<file path="config.mk">
export PLATFORM = ihp-sg13g2
export DESIGN_NAME = imem_load_ctrl
export DESIGN_NICKNAME = d
export VERILOG_FILES = /design/src/rtl/imem_load_ctrl_pkg.sv /design/src/rtl/load_addr_gen.sv /design/src/rtl/imem_load_ctrl.sv
export SDC_FILE = /design/constraint.sdc
export NUM_CORES = 1
export LEC_CHECK = 0
export BUFFER_PORTS_ARGS = -buffer_cell sg13g2_buf_1
export CORE_MARGIN = 20
export CORE_UTILIZATION = 40
export DETAILED_ROUTE_END_ITERATION = 8
export PLACE_DENSITY = 0.8
export REMOVE_ABC_BUFFERS = 1
export SETUP_SLACK_MARGIN = 0.5
export SYNTH_ARGS = -nofsm -noshare
export SYNTH_HDL_FRONTEND = slang
export SYNTH_HIERARCHICAL = 1
export SYNTH_SLANG_ARGS = --single-unit
export TNS_END_PERCENT = 5
</file>
<file path="constraint.sdc">
create_clock -name clk -period 4 [get_ports clk]
set_clock_uncertainty 0.05 [all_clocks]
set_input_delay 0.6 -clock clk [delete_from_list [all_inputs] [get_ports clk]]
set_output_delay 0.6 -clock clk [all_outputs]
set_load 0.05 [all_outputs]
</file>
<file path="src/rtl/imem_load_ctrl_pkg.sv">
// Shared definitions for the instruction-memory load controller.
// Holds the default geometry of the instruction memory, the FSM state
// encoding and the load-mode type used by imem_load_ctrl.
package imem_load_ctrl_pkg;

  // Default geometry of the instruction memory.
  localparam int ADDRESS_LEN      = 10;
  localparam int WORD_LEN         = 32;
  localparam int MEMORY_SIZE      = 1024;

  // Default post-load hold; the counter is wide enough for the 1..15 range.
  localparam int LDC_DRAIN_CYCLES = 4;
  localparam int DRAIN_CNT_W      = 4;

  // Controller states.
  localparam logic [1:0] LDC_BOOT  = 2'd0;
  localparam logic [1:0] LDC_LOAD  = 2'd1;
  localparam logic [1:0] LDC_DRAIN = 2'd2;
  localparam logic [1:0] LDC_RUN   = 2'd3;

  // Full loads hold the core in reset; patch loads only stall it.
  typedef enum logic {
    LD_MODE_FULL  = 1'b0,
    LD_MODE_PATCH = 1'b1
  } ld_mode_e;

endpackage

</file>
<file path="src/rtl/load_addr_gen.sv">
// Write-pointer / remaining-count generator for program loads.
//   clk, rst   : clock, asynchronous active-high reset
//   load_i     : capture base_i / count_i
//   base_i     : first word address of the load
//   count_i    : number of words in the load
//   advance_i  : one word accepted; bump pointer, drop remaining count
//   ptr_o      : address for the next word
//   empty_o    : no words remain
//   last_o     : exactly one word remains
module load_addr_gen #(
  parameter int ADDR_W = 10
) (
  input  logic              clk,
  input  logic              rst,
  input  logic              load_i,
  input  logic [ADDR_W-1:0] base_i,
  input  logic [ADDR_W-1:0] count_i,
  input  logic              advance_i,
  output logic [ADDR_W-1:0] ptr_o,
  output logic              empty_o,
  output logic              last_o
);

  logic [ADDR_W-1:0] ptr_q, ptr_d;
  logic [ADDR_W-1:0] rem_q, rem_d;

  // NOTE: every signal assigned in always_comb gets a default first, so no
  // path leaves it unassigned and no latch is inferred.
  always_comb begin
    ptr_d = ptr_q;
    rem_d = rem_q;
    if (load_i) begin
      ptr_d = base_i;
      rem_d = count_i;
    end else if (advance_i) begin
      ptr_d = ptr_q + 1'b1;
      rem_d = rem_q - 1'b1;
    end
  end

  // NOTE: sequential state uses non-blocking assignments so every register
  // samples its next value from the same pre-edge snapshot.
  always_ff @(posedge clk or posedge rst) begin
    if (rst) begin
      ptr_q <= '0;
      rem_q <= '0;
    end else begin
      ptr_q <= ptr_d;
      rem_q <= rem_d;
    end
  end

  assign ptr_o   = ptr_q;
  assign empty_o = (rem_q == '0);
  assign last_o  = (rem_q == ADDR_W'(1));

endmodule

</file>
<file path="src/rtl/imem_load_ctrl.sv">
// Instruction-memory load controller. Owns the single address port of the
// instruction memory: in LOAD it writes host words at the load pointer, in
// every other state it passes the PC fetch address through. Full loads keep
// the core in reset, patch loads (only from RUN) keep it stalled.
//   clk, rst                 : clock, asynchronous active-high reset
//   ld_start/ld_keep         : load request, patch-mode select
//   ld_base/ld_count         : load window, sampled with ld_start
//   ld_valid/ld_data/ld_ready: host word stream handshake
//   if_adr                   : fetch address from the PC
//   mem_adr/mem_we/mem_wdata : instruction memory port
//   core_rst/core_stall      : core control
//   busy/done/err            : status (LOAD|DRAIN, completion pulse, sticky range error)
module imem_load_ctrl
  import imem_load_ctrl_pkg::*;
#(
  parameter int ADDR_W       = ADDRESS_LEN,
  parameter int WORD_W       = WORD_LEN,
  parameter int MEM_DEPTH    = MEMORY_SIZE,
  parameter int DRAIN_CYCLES = LDC_DRAIN_CYCLES
) (
  input  logic              clk,
  input  logic              rst,
  input  logic              ld_start,
  input  logic              ld_keep,
  input  logic [ADDR_W-1:0] ld_base,
  input  logic [ADDR_W-1:0] ld_count,
  input  logic              ld_valid,
  input  logic [WORD_W-1:0] ld_data,
  output logic              ld_ready,
  input  logic [ADDR_W-1:0] if_adr,
  output logic [ADDR_W-1:0] mem_adr,
  output logic              mem_we,
  output logic [WORD_W-1:0] mem_wdata,
  output logic              core_rst,
  output logic              core_stall,
  output logic              busy,
  output logic              done,
  output logic              err
);

  localparam logic [ADDR_W:0]      DEPTH_EXT  = (ADDR_W+1)'(MEM_DEPTH);
  localparam logic [DRAIN_CNT_W-1:0] DRAIN_INIT = DRAIN_CNT_W'(DRAIN_CYCLES - 1);

  logic [1:0]             state_q, state_d;
  ld_mode_e               mode_q, mode_d;
  logic [DRAIN_CNT_W-1:0] drain_q, drain_d;
  logic                   err_q, err_d;
  logic                   done_q, done_d;

  logic [ADDR_W-1:0] ptr;
  logic              empty, last;
  logic              addr_load, accept;
  logic [ADDR_W:0]   range_end;
  logic              range_ok;

  // Sum at one extra bit so a window running past the top cannot wrap.
  assign range_end = {1'b0, ld_base} + {1'b0, ld_count};
  assign range_ok  = (range_end <= DEPTH_EXT);

  assign ld_ready = (state_q == LDC_LOAD) && !empty;
  assign accept   = ld_valid && ld_ready;

  load_addr_gen #(
    .ADDR_W (ADDR_W)
  ) u_addr_gen (
    .clk       (clk),
    .rst       (rst),
    .load_i    (addr_load),
    .base_i    (ld_base),
    .count_i   (ld_count),
    .advance_i (accept),
    .ptr_o     (ptr),
    .empty_o   (empty),
    .last_o    (last)
  );

  always_comb begin
    state_d   = state_q;
    mode_d    = mode_q;
    drain_d   = drain_q;
    err_d     = err_q;
    done_d    = 1'b0;
    addr_load = 1'b0;
    case (state_q)
      LDC_BOOT, LDC_RUN: begin
        if (ld_start) begin
          if (!range_ok) begin
            err_d = 1'b1;
          end else begin
            err_d     = 1'b0;
            addr_load = 1'b1;
            state_d   = LDC_LOAD;
            // A patch only makes sense once a program is running.
            mode_d    = (state_q == LDC_RUN && ld_keep) ? LD_MODE_PATCH : LD_MODE_FULL;
          end
        end
      end
      LDC_LOAD: begin
        // A zero-length load still spends one cycle here before draining.
        if (empty || (accept && last)) begin
          state_d = LDC_DRAIN;
          drain_d = DRAIN_INIT;
        end
      end
      default: begin // LDC_DRAIN
        if (drain_q == '0) begin
          state_d = LDC_RUN;
          done_d  = 1'b1;
        end else begin
          drain_d = drain_q - 1'b1;
        end
      end
    endcase
  end

  always_ff @(posedge clk or posedge rst) begin
    if (rst) begin
      state_q <= LDC_BOOT;
      mode_q  <= LD_MODE_FULL;
      drain_q <= '0;
      err_q   <= 1'b0;
      done_q  <= 1'b0;
    end else begin
      state_q <= state_d;
      mode_q  <= mode_d;
      drain_q <= drain_d;
      err_q   <= err_d;
      done_q  <= done_d;
    end
  end

  assign busy       = (state_q == LDC_LOAD) || (state_q == LDC_DRAIN);
  assign core_rst   = (state_q == LDC_BOOT) || (busy && mode_q == LD_MODE_FULL);
  assign core_stall = busy && (mode_q == LD_MODE_PATCH);
  assign done       = done_q;
  assign err        = err_q;

  assign mem_we    = accept;
  assign mem_wdata = ld_data;
  assign mem_adr   = (state_q == LDC_LOAD) ? ptr : if_adr;

endmodule

</file>
==> results of run 1 <==
-- final timing paths --
path                                              endpoint  cells past startpoint
setup reg to reg           u_addr_gen/ptr_o[8]$_DFFE_PP0P_                      9
hold / removal                      drain_q[3]$_DFFE_PP0P_                      2
hold reg to reg                     drain_q[3]$_DFFE_PP0P_                      2
setup / recovery           u_addr_gen/rem_q[6]$_DFFE_PP0P_                     12
max in group asynchronous  u_addr_gen/rem_q[7]$_DFFE_PP0P_                      3
min in group asynchronous                   done$_DFF_PP0_                      2
-- cell type report --
| cell class | instances | share of cell area [%] |
|---|---|---|
| inverters | 13 | 1.688 |
| flip-flops and latches | 29 | 33.90 |
| clock inverters | 3 | 0.3896 |
| repair buffers | 62 | 10.74 |
| multi-input cells | 200 | 50.17 |
| clock buffers | 9 | 3.117 |
-- cells by family (layout without fill, tap and decap cells) --
group,after synthesis,count (layout),synth area share (%)
AOI/OAI and AO/OA,55,55,13.97
buffers and inverters,55,87,10.18
xor gates and xnor gates,22,22,8.141
muxes,11,11,5.088
DFF,29,29,36.22
and+or+nand+nor,112,112,26.41
-- through the flow --
step | worst slack (ps) | power [mW] | instances | area (µm²)
2_1_floorplan | 1462 | 1.168 | 242 | 3594
3_3_place_gp | 1638 | 1.322 | 304 | 4044
3_5_place_dp | 1558 | 1.337 | 304 | 4044
4_1_cts | 1786 | 1.496 | 316 | 4191
5_1_grt | 1599 | 1.568 | 316 | 4191
6_report | 1774 | 1.483 | 316 | 4191
-- placed cells by master (no fill, tap or decap), drive strengths merged --
master and instances:
a21o 8, a221oi 3, xor2 4, nand4 2, and2 6, o21ai 30, a21oi 12, dfrbpq 29
a22oi 2, or3 2, and4 2, nand2b 8, nor2 16, nand2 30, or4 2, nand3b 3
or2 4, nand3 11, mux2 11, nor4 8, inv 16, buf 71, xnor2 18, nor3 15
nor2b 3
-- worst max-delay path, cell delays in order --
cell      delay (ps)
buf_1            110
nand3_1          110
a221oi_1         270
o21ai_1          120
a21o_1           150
a221oi_1         170
and2_1           130
a21o_1            80
nor2_1            90
buf_1            160
buf_1            170
o21ai_1          120
-- state kept, by name, indices dropped and copies added (netlist names) --
register and cells:
mode_q 1, u_addr_gen/rem_q 10, u_addr_gen/ptr_o 10, done 1, state_q 2, err 1
drain_q 4
-- report_power, final --
group,internal [mW],switching [mW]
Combinational,0.247,0.437
Sequential,0.565,0.0785
Clock,0.0843,0.0712
Total,0.896,0.587
-- routing by layer --
layer	wire (µm)	share of wire, %	vias to the layer above
Metal1	-	-	1033
Metal2	4162	46	910
Metal3	4142	46	70
Metal4	195	2.2	30
Metal5	454	5.1	-
==> impl_metrics.env, run 1 <==
export IMPL_area_delta_synth_final_pct=6.845
export IMPL_metal3_usage_pct=10.34
export IMPL_arrival_ps=2270
export IMPL_ys_types=29
export IMPL_row_count=25
export IMPL_cts_tree="done"
export IMPL_drv_fanout=0
export IMPL_cp_required_ps=4040
export IMPL_die_w_um=139.0
export IMPL_synthMostInstantiatedCell="buf_1"
export IMPL_fillerInstances=576
export IMPL_wl_mm=8.955
export IMPL_io_buffers=51
export IMPL_gp_congestion=0.5381
export IMPL_area_sequential_um2=1421
export IMPL_htreeDepth=3
export IMPL_holdWs_ps=244.4
export IMPL_hp_class="flop to flop"
export IMPL_leakage_nw=333.9
export IMPL_status="completed"
export IMPL_peakVddDrop_v=0.001959
export IMPL_die_area_um2=19330
export IMPL_grt_setup_unrepaired="false"
export IMPL_firstDrtPassIters=4
export IMPL_ant_nets=0
export IMPL_grt_usage_pct=6.237
export IMPL_multi_input_area_um2=2103
export IMPL_grt_antenna_before_repair=0
export IMPL_drt_wirelength_per_cell_um=28.34
export IMPL_hp_start="drain_q[3]$_DFFE_PP0P_"
export IMPL_critPathMaxFanout=8
export IMPL_fin_util_pct=45.07
export IMPL_cts_resized_gates=0
export IMPL_grt_busiest_layer="Metal2"
export IMPL_reg2reg_slack_ps=2130
export IMPL_drt_iter0_markers=129
export IMPL_startpoint="ld_count[0]"
export IMPL_grt_max_degree=9
export IMPL_tap_cells=0
export IMPL_fin_crit_sh_pct=55.65
export IMPL_netlist_area_leader_share_pct=36.22
export IMPL_grt_util_metal4_pct=0
export IMPL_antenna_cells=0
export IMPL_tightest_slew_ps=402.2
export IMPL_cts_buffers=9
export IMPL_relSlewSlack_pct=83.96
export IMPL_clk_latency_ps=220
export IMPL_ys_flop_type="dfrbpq_1"
export IMPL_reg2reg_from="u_addr_gen/rem_q[2]$_DFFE_PP0P_"
export IMPL_synth_seq_area_share_pct=36.22
export IMPL_netlist_area_um2=3923
export IMPL_root_buffer="buf_4"
export IMPL_avgViaCountPerCell=6.465
export IMPL_layout_drive_gt1_share_pct=4.430
export IMPL_die_y_um=139.0
export IMPL_hold_viol=0
export IMPL_p_per_area_nw_per_um2=353.8
export IMPL_synth_common_cells="buf_1 (38), nand2_1 (30), o21ai_1 (30), dfrbpq_1 (29), xnor2_1 (18)"
export IMPL_floorplan_initialDensity_pct=42.19
export IMPL_drv_slew=0
export IMPL_postSynthAreaPerCell_um2=13.81
export IMPL_clockBufferDepth=2
export IMPL_hpwl_mm=7.396
export IMPL_drv_cap=0
export IMPL_cp_end_kind="flop"
export IMPL_first_global_vias=2091
export IMPL_clk_pin_slew_ps=40
export IMPL_tns_ps=0
export IMPL_grtUsagemetal2_pct=13.61
export IMPL_fin_nets=382
export IMPL_crit_type="input port to flop"
export IMPL_drcViolationCount=0
export IMPL_clock_sinks=29
export IMPL_setup_violations=0
export IMPL_fmax_ghz=0.4492
export IMPL_layout_min_cycle_time_ps=2226
export IMPL_hold_buffers=0
export IMPL_ios=116
export IMPL_cts_setup_buffers=0
export IMPL_vias=2043
export IMPL_yosys_warnings=4
export IMPL_cp_start_kind="input port"
export IMPL_synthTopCellsByArea="dfrbpq_1 (36%), buf_1 (7.0%), o21ai_1 (6.9%)"
export IMPL_grt_pass1_wl_mm=13.08
export IMPL_synth_top_area_cell="dfrbpq_1"
export IMPL_coreArea_um2=9299
export IMPL_synthCells=284
export IMPL_grt_overflow=0
export IMPL_ys_ff_latch=29
Note: power is estimated with default switching activity, not from simulation.
==> inputs of run 2 (changes only) <==
==> constraint.sdc (replaced) <==
create_clock -name clk -period 2.2 [get_ports clk]
set_clock_uncertainty 0.05 [all_clocks]
set_input_delay 0.33 -clock clk [delete_from_list [all_inputs] [get_ports clk]]
set_output_delay 0.33 -clock clk [all_outputs]
set_load 0.05 [all_outputs]
==> impl_metrics.env, run 2 (synthesized netlist as in run 1, its figures left out) <==
export IMPL_wl_mm=9.471
export IMPL_layout_common_cells="buf_1 (53), o21ai_1 (30), nand2_1 (29), dfrbpq_1 (28), xnor2_1 (18)"
export IMPL_critPathMaxFanout=6
export IMPL_grt_overflow=0
export IMPL_status="completed"
export IMPL_relSlewSlack_pct=88.52
export IMPL_htreeDepth=3
export IMPL_reg2reg_depth=10
export IMPL_drv_fanout=0
export IMPL_layout_drive_gt1_share_pct=14.20
export IMPL_clockBufferDepth=2
export IMPL_die_y_um=139.0
export IMPL_die_area_um2=19330
export IMPL_hold_buffers=0
export IMPL_cp_start_kind="input port"
export IMPL_setup_violations=0
export IMPL_layout_min_cycle_time_ps=1641
export IMPL_grt_antenna_before_repair=0
export IMPL_tightest_slew_ps=288.0
export IMPL_io_buffers=51
export IMPL_hpwl_mm=7.591
export IMPL_floorplan_initialDensity_pct=42.19
export IMPL_coreArea_um2=9299
export IMPL_placed_cells=309
export IMPL_clk_latency_ps=220
export IMPL_arrival_ps=1680
export IMPL_holdPathStages=3
export IMPL_vias=2106
export IMPL_cp_required_ps=2240
export IMPL_drcViolationCount=0
export IMPL_cp_slowest_cell="a221oi_1"
export IMPL_drt_wirelength_per_cell_um=28.61
export IMPL_hp_class="input port to flop"
export IMPL_antenna_cells=0
export IMPL_row_count=25
export IMPL_die_w_um=139.0
export IMPL_reg2reg_slack_ps=600
export IMPL_grt_usage_pct=6.497
export IMPL_peakVddDrop_v=0.007377
export IMPL_hold_viol=0
export IMPL_cp_depth=13
export IMPL_fmax_ghz=0.6092
export IMPL_leakage_nw=319.1
export IMPL_cp_end_kind="flop"
export IMPL_fin_nets=397
export IMPL_firstDrtPassIters=4
export IMPL_ant_nets=0
export IMPL_drv_slew=0
export IMPL_worst_path_buf_inv=5
export IMPL_p_per_area_nw_per_um2=620.5
export IMPL_layout_commonest_cell="buf_1"
export IMPL_tap_cells=0
export IMPL_cts_tree="done"
export IMPL_ios=116
export IMPL_area_delta_synth_final_pct=17.72
export IMPL_cpPeakStageDelay_ps=170
export IMPL_crit_family="compound AO/OA/AOI/OAI gates"
export IMPL_grt_max_degree=9
export IMPL_gp_congestion=0.5407
export IMPL_holdWs_ps=236.7
export IMPL_fin_crit_sh_pct=74.61
export IMPL_crit_type="input port to flop"
export IMPL_cp_cell_sequence="buf_1 -> inv_1 -> a221oi_1 -> buf_2 -> o21ai_1 -> a21o_1 -> a221oi_1 -> and2_1 -> a21o_1 -> nor2_2 -> buf_8 -> buf_1 -> o21ai_1"
export IMPL_drv_cap=0
export IMPL_drt_iter0_markers=150
export IMPL_first_global_vias=2178
export IMPL_root_buffer="buf_4"
export IMPL_grt_setup_unrepaired="true"
export IMPL_final_cells=331
export IMPL_cts_buffers=9
export IMPL_grt_pass1_wl_mm=13.62
export IMPL_avgViaCountPerCell=6.363
export IMPL_clk_pin_slew_ps=40
export IMPL_clock_sinks=29
-- run 2: worst reg2reg max path: stages, from the launching register on --
cell      delay [ps]
dfrbpq_1         230
or3_2            150
or2_1            110
nor4_2            40
nor2_1           100
and2_2           190
nand4_1          110
buf_4            120
nor3_1           130
xnor2_1          110
o21ai_1          120
-- run 2: path summary, 6_finish.rpt --
check                                                     start                               to
worst max-delay path                                ld_count[2]  u_addr_gen/rem_q[5]$_DFFE_PP0P_
worst min-delay path                                 ld_base[0]  u_addr_gen/ptr_o[0]$_DFFE_PP0P_
worst max register to register  u_addr_gen/rem_q[2]$_DFFE_PP0P_  u_addr_gen/ptr_o[5]$_DFFE_PP0P_
worst min register to register           drain_q[1]$_DFFE_PP0P_           drain_q[1]$_DFFE_PP0P_
max in group asynchronous                                   rst  u_addr_gen/rem_q[1]$_DFFE_PP0P_
min in group asynchronous                                   rst                   done$_DFF_PP0_
-- run 2: area by class of cell --
class / count / area (µm²)
clock inverters: 3 / 16.33
repair buffers: 77 / 829.2
inverters: 13 / 70.76
multi-input cells: 200 / 2148
flip-flops and latches: 29 / 1422
fillers: 545 / 4681
clock buffers: 9 / 130.6
-- run 2: repair_timing --
action                     CTS  global route
setup buffers                2             8
gates resized for setup      1            50
pin swaps                    2            12
setup endpoints to repair   27            30
-- run 2: through the flow --
stage	utilization, %	setup TNS [ps]	instance area (µm²)	power (mW)	setup slack (ps)
final	49.66	0	4618	2.865	558.6
after global routing	49.66	0	4618	3.020	468.6
after CTS	45.74	0	4253	2.747	362.0
after detailed placement	43.88	0	4081	2.451	102.7
after global placement	43.88	0	4081	2.415	214.2
after floorplan	-	-1394	3594	2.124	-117.7
-- run 2: power by group --
| part | total [mW] | internal, mW | switching (mW) |
|---|---|---|---|
| sequential | 1.18 | 1.03 | 0.155 |
| clock | 0.282 | 0.153 | 0.128 |
| combinational | 1.40 | 0.569 | 0.830 |
| total | 2.87 | 1.75 | 1.11 |
-- run 2: metal layers --
layer | global-route usage, % | vias to the layer above | wire (µm)
Metal4 | 0 | 26 | 262
Metal1 | - | 1054 | -
Metal3 | 11.05 | 70 | 4335
Metal2 | 13.88 | 956 | 4426
Metal5 | 1.199 | - | 446
==> inputs of run 3 (changes only) <==
==> constraint.sdc (replaced) <==
create_clock -name clk -period 1.7 [get_ports clk]
set_clock_uncertainty 0.05 [all_clocks]
set_input_delay 0.255 -clock clk [delete_from_list [all_inputs] [get_ports clk]]
set_output_delay 0.255 -clock clk [all_outputs]
set_load 0.05 [all_outputs]
==> impl_metrics.env, run 3 (synthesized netlist as in run 1, its figures left out) <==
export IMPL_area_delta_synth_final_pct=28.03
export IMPL_crit_type="input port to flop"
export IMPL_antenna_cells=0
export IMPL_die_w_um=139.0
export IMPL_grt_antenna_before_repair=0
export IMPL_row_count=25
export IMPL_avgViaCountPerCell=6.342
export IMPL_final_area_um2=5022
export IMPL_grt_setup_unrepaired="true"
export IMPL_clk_latency_ps=220
export IMPL_hold_viol=0
export IMPL_hold_buffers=0
export IMPL_drv_fanout=0
export IMPL_coreArea_um2=9299
export IMPL_peakVddDrop_v=0.003967
export IMPL_grt_busiest_layer="Metal2"
export IMPL_fmax_ghz=0.6459
export IMPL_leakage_nw=301.2
export IMPL_layout_drive_gt1_share_pct=15.90
export IMPL_startpoint="ld_count[7]"
export IMPL_cp_end_kind="flop"
export IMPL_drt_iter0_markers=167
export IMPL_grt_pass1_wl_mm=14.44
export IMPL_cp_required_ps=1730
export IMPL_hpwl_mm=7.854
export IMPL_ant_nets=0
export IMPL_setup_violations=0
export IMPL_grt_overflow=0
export IMPL_drv_slew=0
export IMPL_tap_cells=0
export IMPL_gp_congestion=0.5413
export IMPL_wl_mm=10.28
export IMPL_reg2reg_from="u_addr_gen/rem_q[8]$_DFFE_PP0P_"
export IMPL_final_cells=371
export IMPL_grtUsagemetal2_pct=16.38
export IMPL_tightest_slew_ps=240.5
export IMPL_placed_cells=341
export IMPL_layout_commonest_cell="buf_1"
export IMPL_die_area_um2=19330
export IMPL_floorplan_initialDensity_pct=42.19
export IMPL_first_global_vias=2278
export IMPL_vias=2353
export IMPL_status="completed"
export IMPL_io_buffers=51
export IMPL_cts_tree="done"
export IMPL_critPathMaxFanout=7
export IMPL_placed_area_um2=4358
export IMPL_hp_class="input port to flop"
export IMPL_metal3_usage_pct=10.61
export IMPL_grt_usage_pct=6.913
export IMPL_drv_cap=0
export IMPL_tns_ps=0
export IMPL_holdWs_ps=188.5
export IMPL_root_buffer="buf_4"
export IMPL_layout_min_cycle_time_ps=1548
export IMPL_fin_crit_sh_pct=91.07
export IMPL_drt_wirelength_per_cell_um=27.71
export IMPL_grt_max_degree=9
export IMPL_clk_pin_slew_ps=40
export IMPL_fin_nets=437
export IMPL_die_y_um=139.0
export IMPL_drcViolationCount=0
export IMPL_cp_start_kind="input port"
export IMPL_layout_common_cells="buf_1 (88), o21ai_1 (30), nand2_1 (29), dfrbpq_1 (23), xnor2_1 (18)"
export IMPL_clock_sinks=29
export IMPL_p_per_area_nw_per_um2=792.7
export IMPL_htreeDepth=3
export IMPL_grt_util_metal4_pct=0
export IMPL_finalPower_mw=3.981
export IMPL_firstDrtPassIters=4
export IMPL_clockBufferDepth=2
export IMPL_cts_buffers=9
export IMPL_arrival_ps=1570
export IMPL_ios=116
export IMPL_relSlewSlack_pct=90.41
export IMPL_hp_start="ld_count[8]"
run 3: repair_timing:
| action | CTS | global route |
|---|---|---|
| endpoints found under the setup margin | 42 | 43 |
| pin swaps | 14 | 13 |
| gates resized for setup | 35 | 24 |
| gates cloned | 0 | 0 |
| setup buffers | 16 | 2 |
run 3: worst max-delay path, cell delays in order:
cell	delay, ps
buf_1	90
a21o_1	130
a22oi_1	150
buf_1	150
a21o_1	130
a221oi_1	50
and2_1	100
a21o_1	120
nor2_2	100
buf_8	120
buf_16	70
nand2_1	50
o21ai_1	50
run 3: final timing paths:
check                      cells past startpoint  slack (ps)                               to
setup / recovery                              13         150  u_addr_gen/ptr_o[4]$_DFFE_PP0P_
hold / removal                                 3         190  u_addr_gen/rem_q[8]$_DFFE_PP0P_
setup reg to reg                              10         150  u_addr_gen/ptr_o[4]$_DFFE_PP0P_
hold reg to reg                                2         240           drain_q[3]$_DFFE_PP0P_
max in group asynchronous                      3         970  u_addr_gen/ptr_o[6]$_DFFE_PP0P_
min in group asynchronous                      2         200                   done$_DFF_PP0_
run 3: layout make-up:
class,count,area [µm²]
multi-input cells,200,2154
fillers,526,4277
clock buffers,9,130.6
flip-flops and latches,29,1432
inverters,13,70.76
repair buffers,117,1219
clock inverters,3,16.33
run 3: routing by layer:
| metal | share of wire, % | wire length (µm) | up-vias |
|---|---|---|---|
| Metal5 | 5.2 | 534 | - |
| Metal4 | 4.7 | 484 | 35 |
| Metal3 | 42 | 4355 | 117 |
| Metal2 | 48 | 4907 | 1059 |
| Metal1 | - | - | 1142 |
run 3: power breakdown:
group	total [mW]	internal [mW]	switching (mW)
clock	0.364	0.198	0.166
sequential	1.52	1.34	0.179
combinational	2.10	0.923	1.17
total	3.98	2.46	1.52
run 3: through the flow:
step	setup WS [ps]	util, %
finish	151.9	54.01
floorplan	-617.7	-
CTS	198.4	51.80
detailed placement	-129.6	46.87
global placement	-57.83	46.87
global route	60.05	54.01
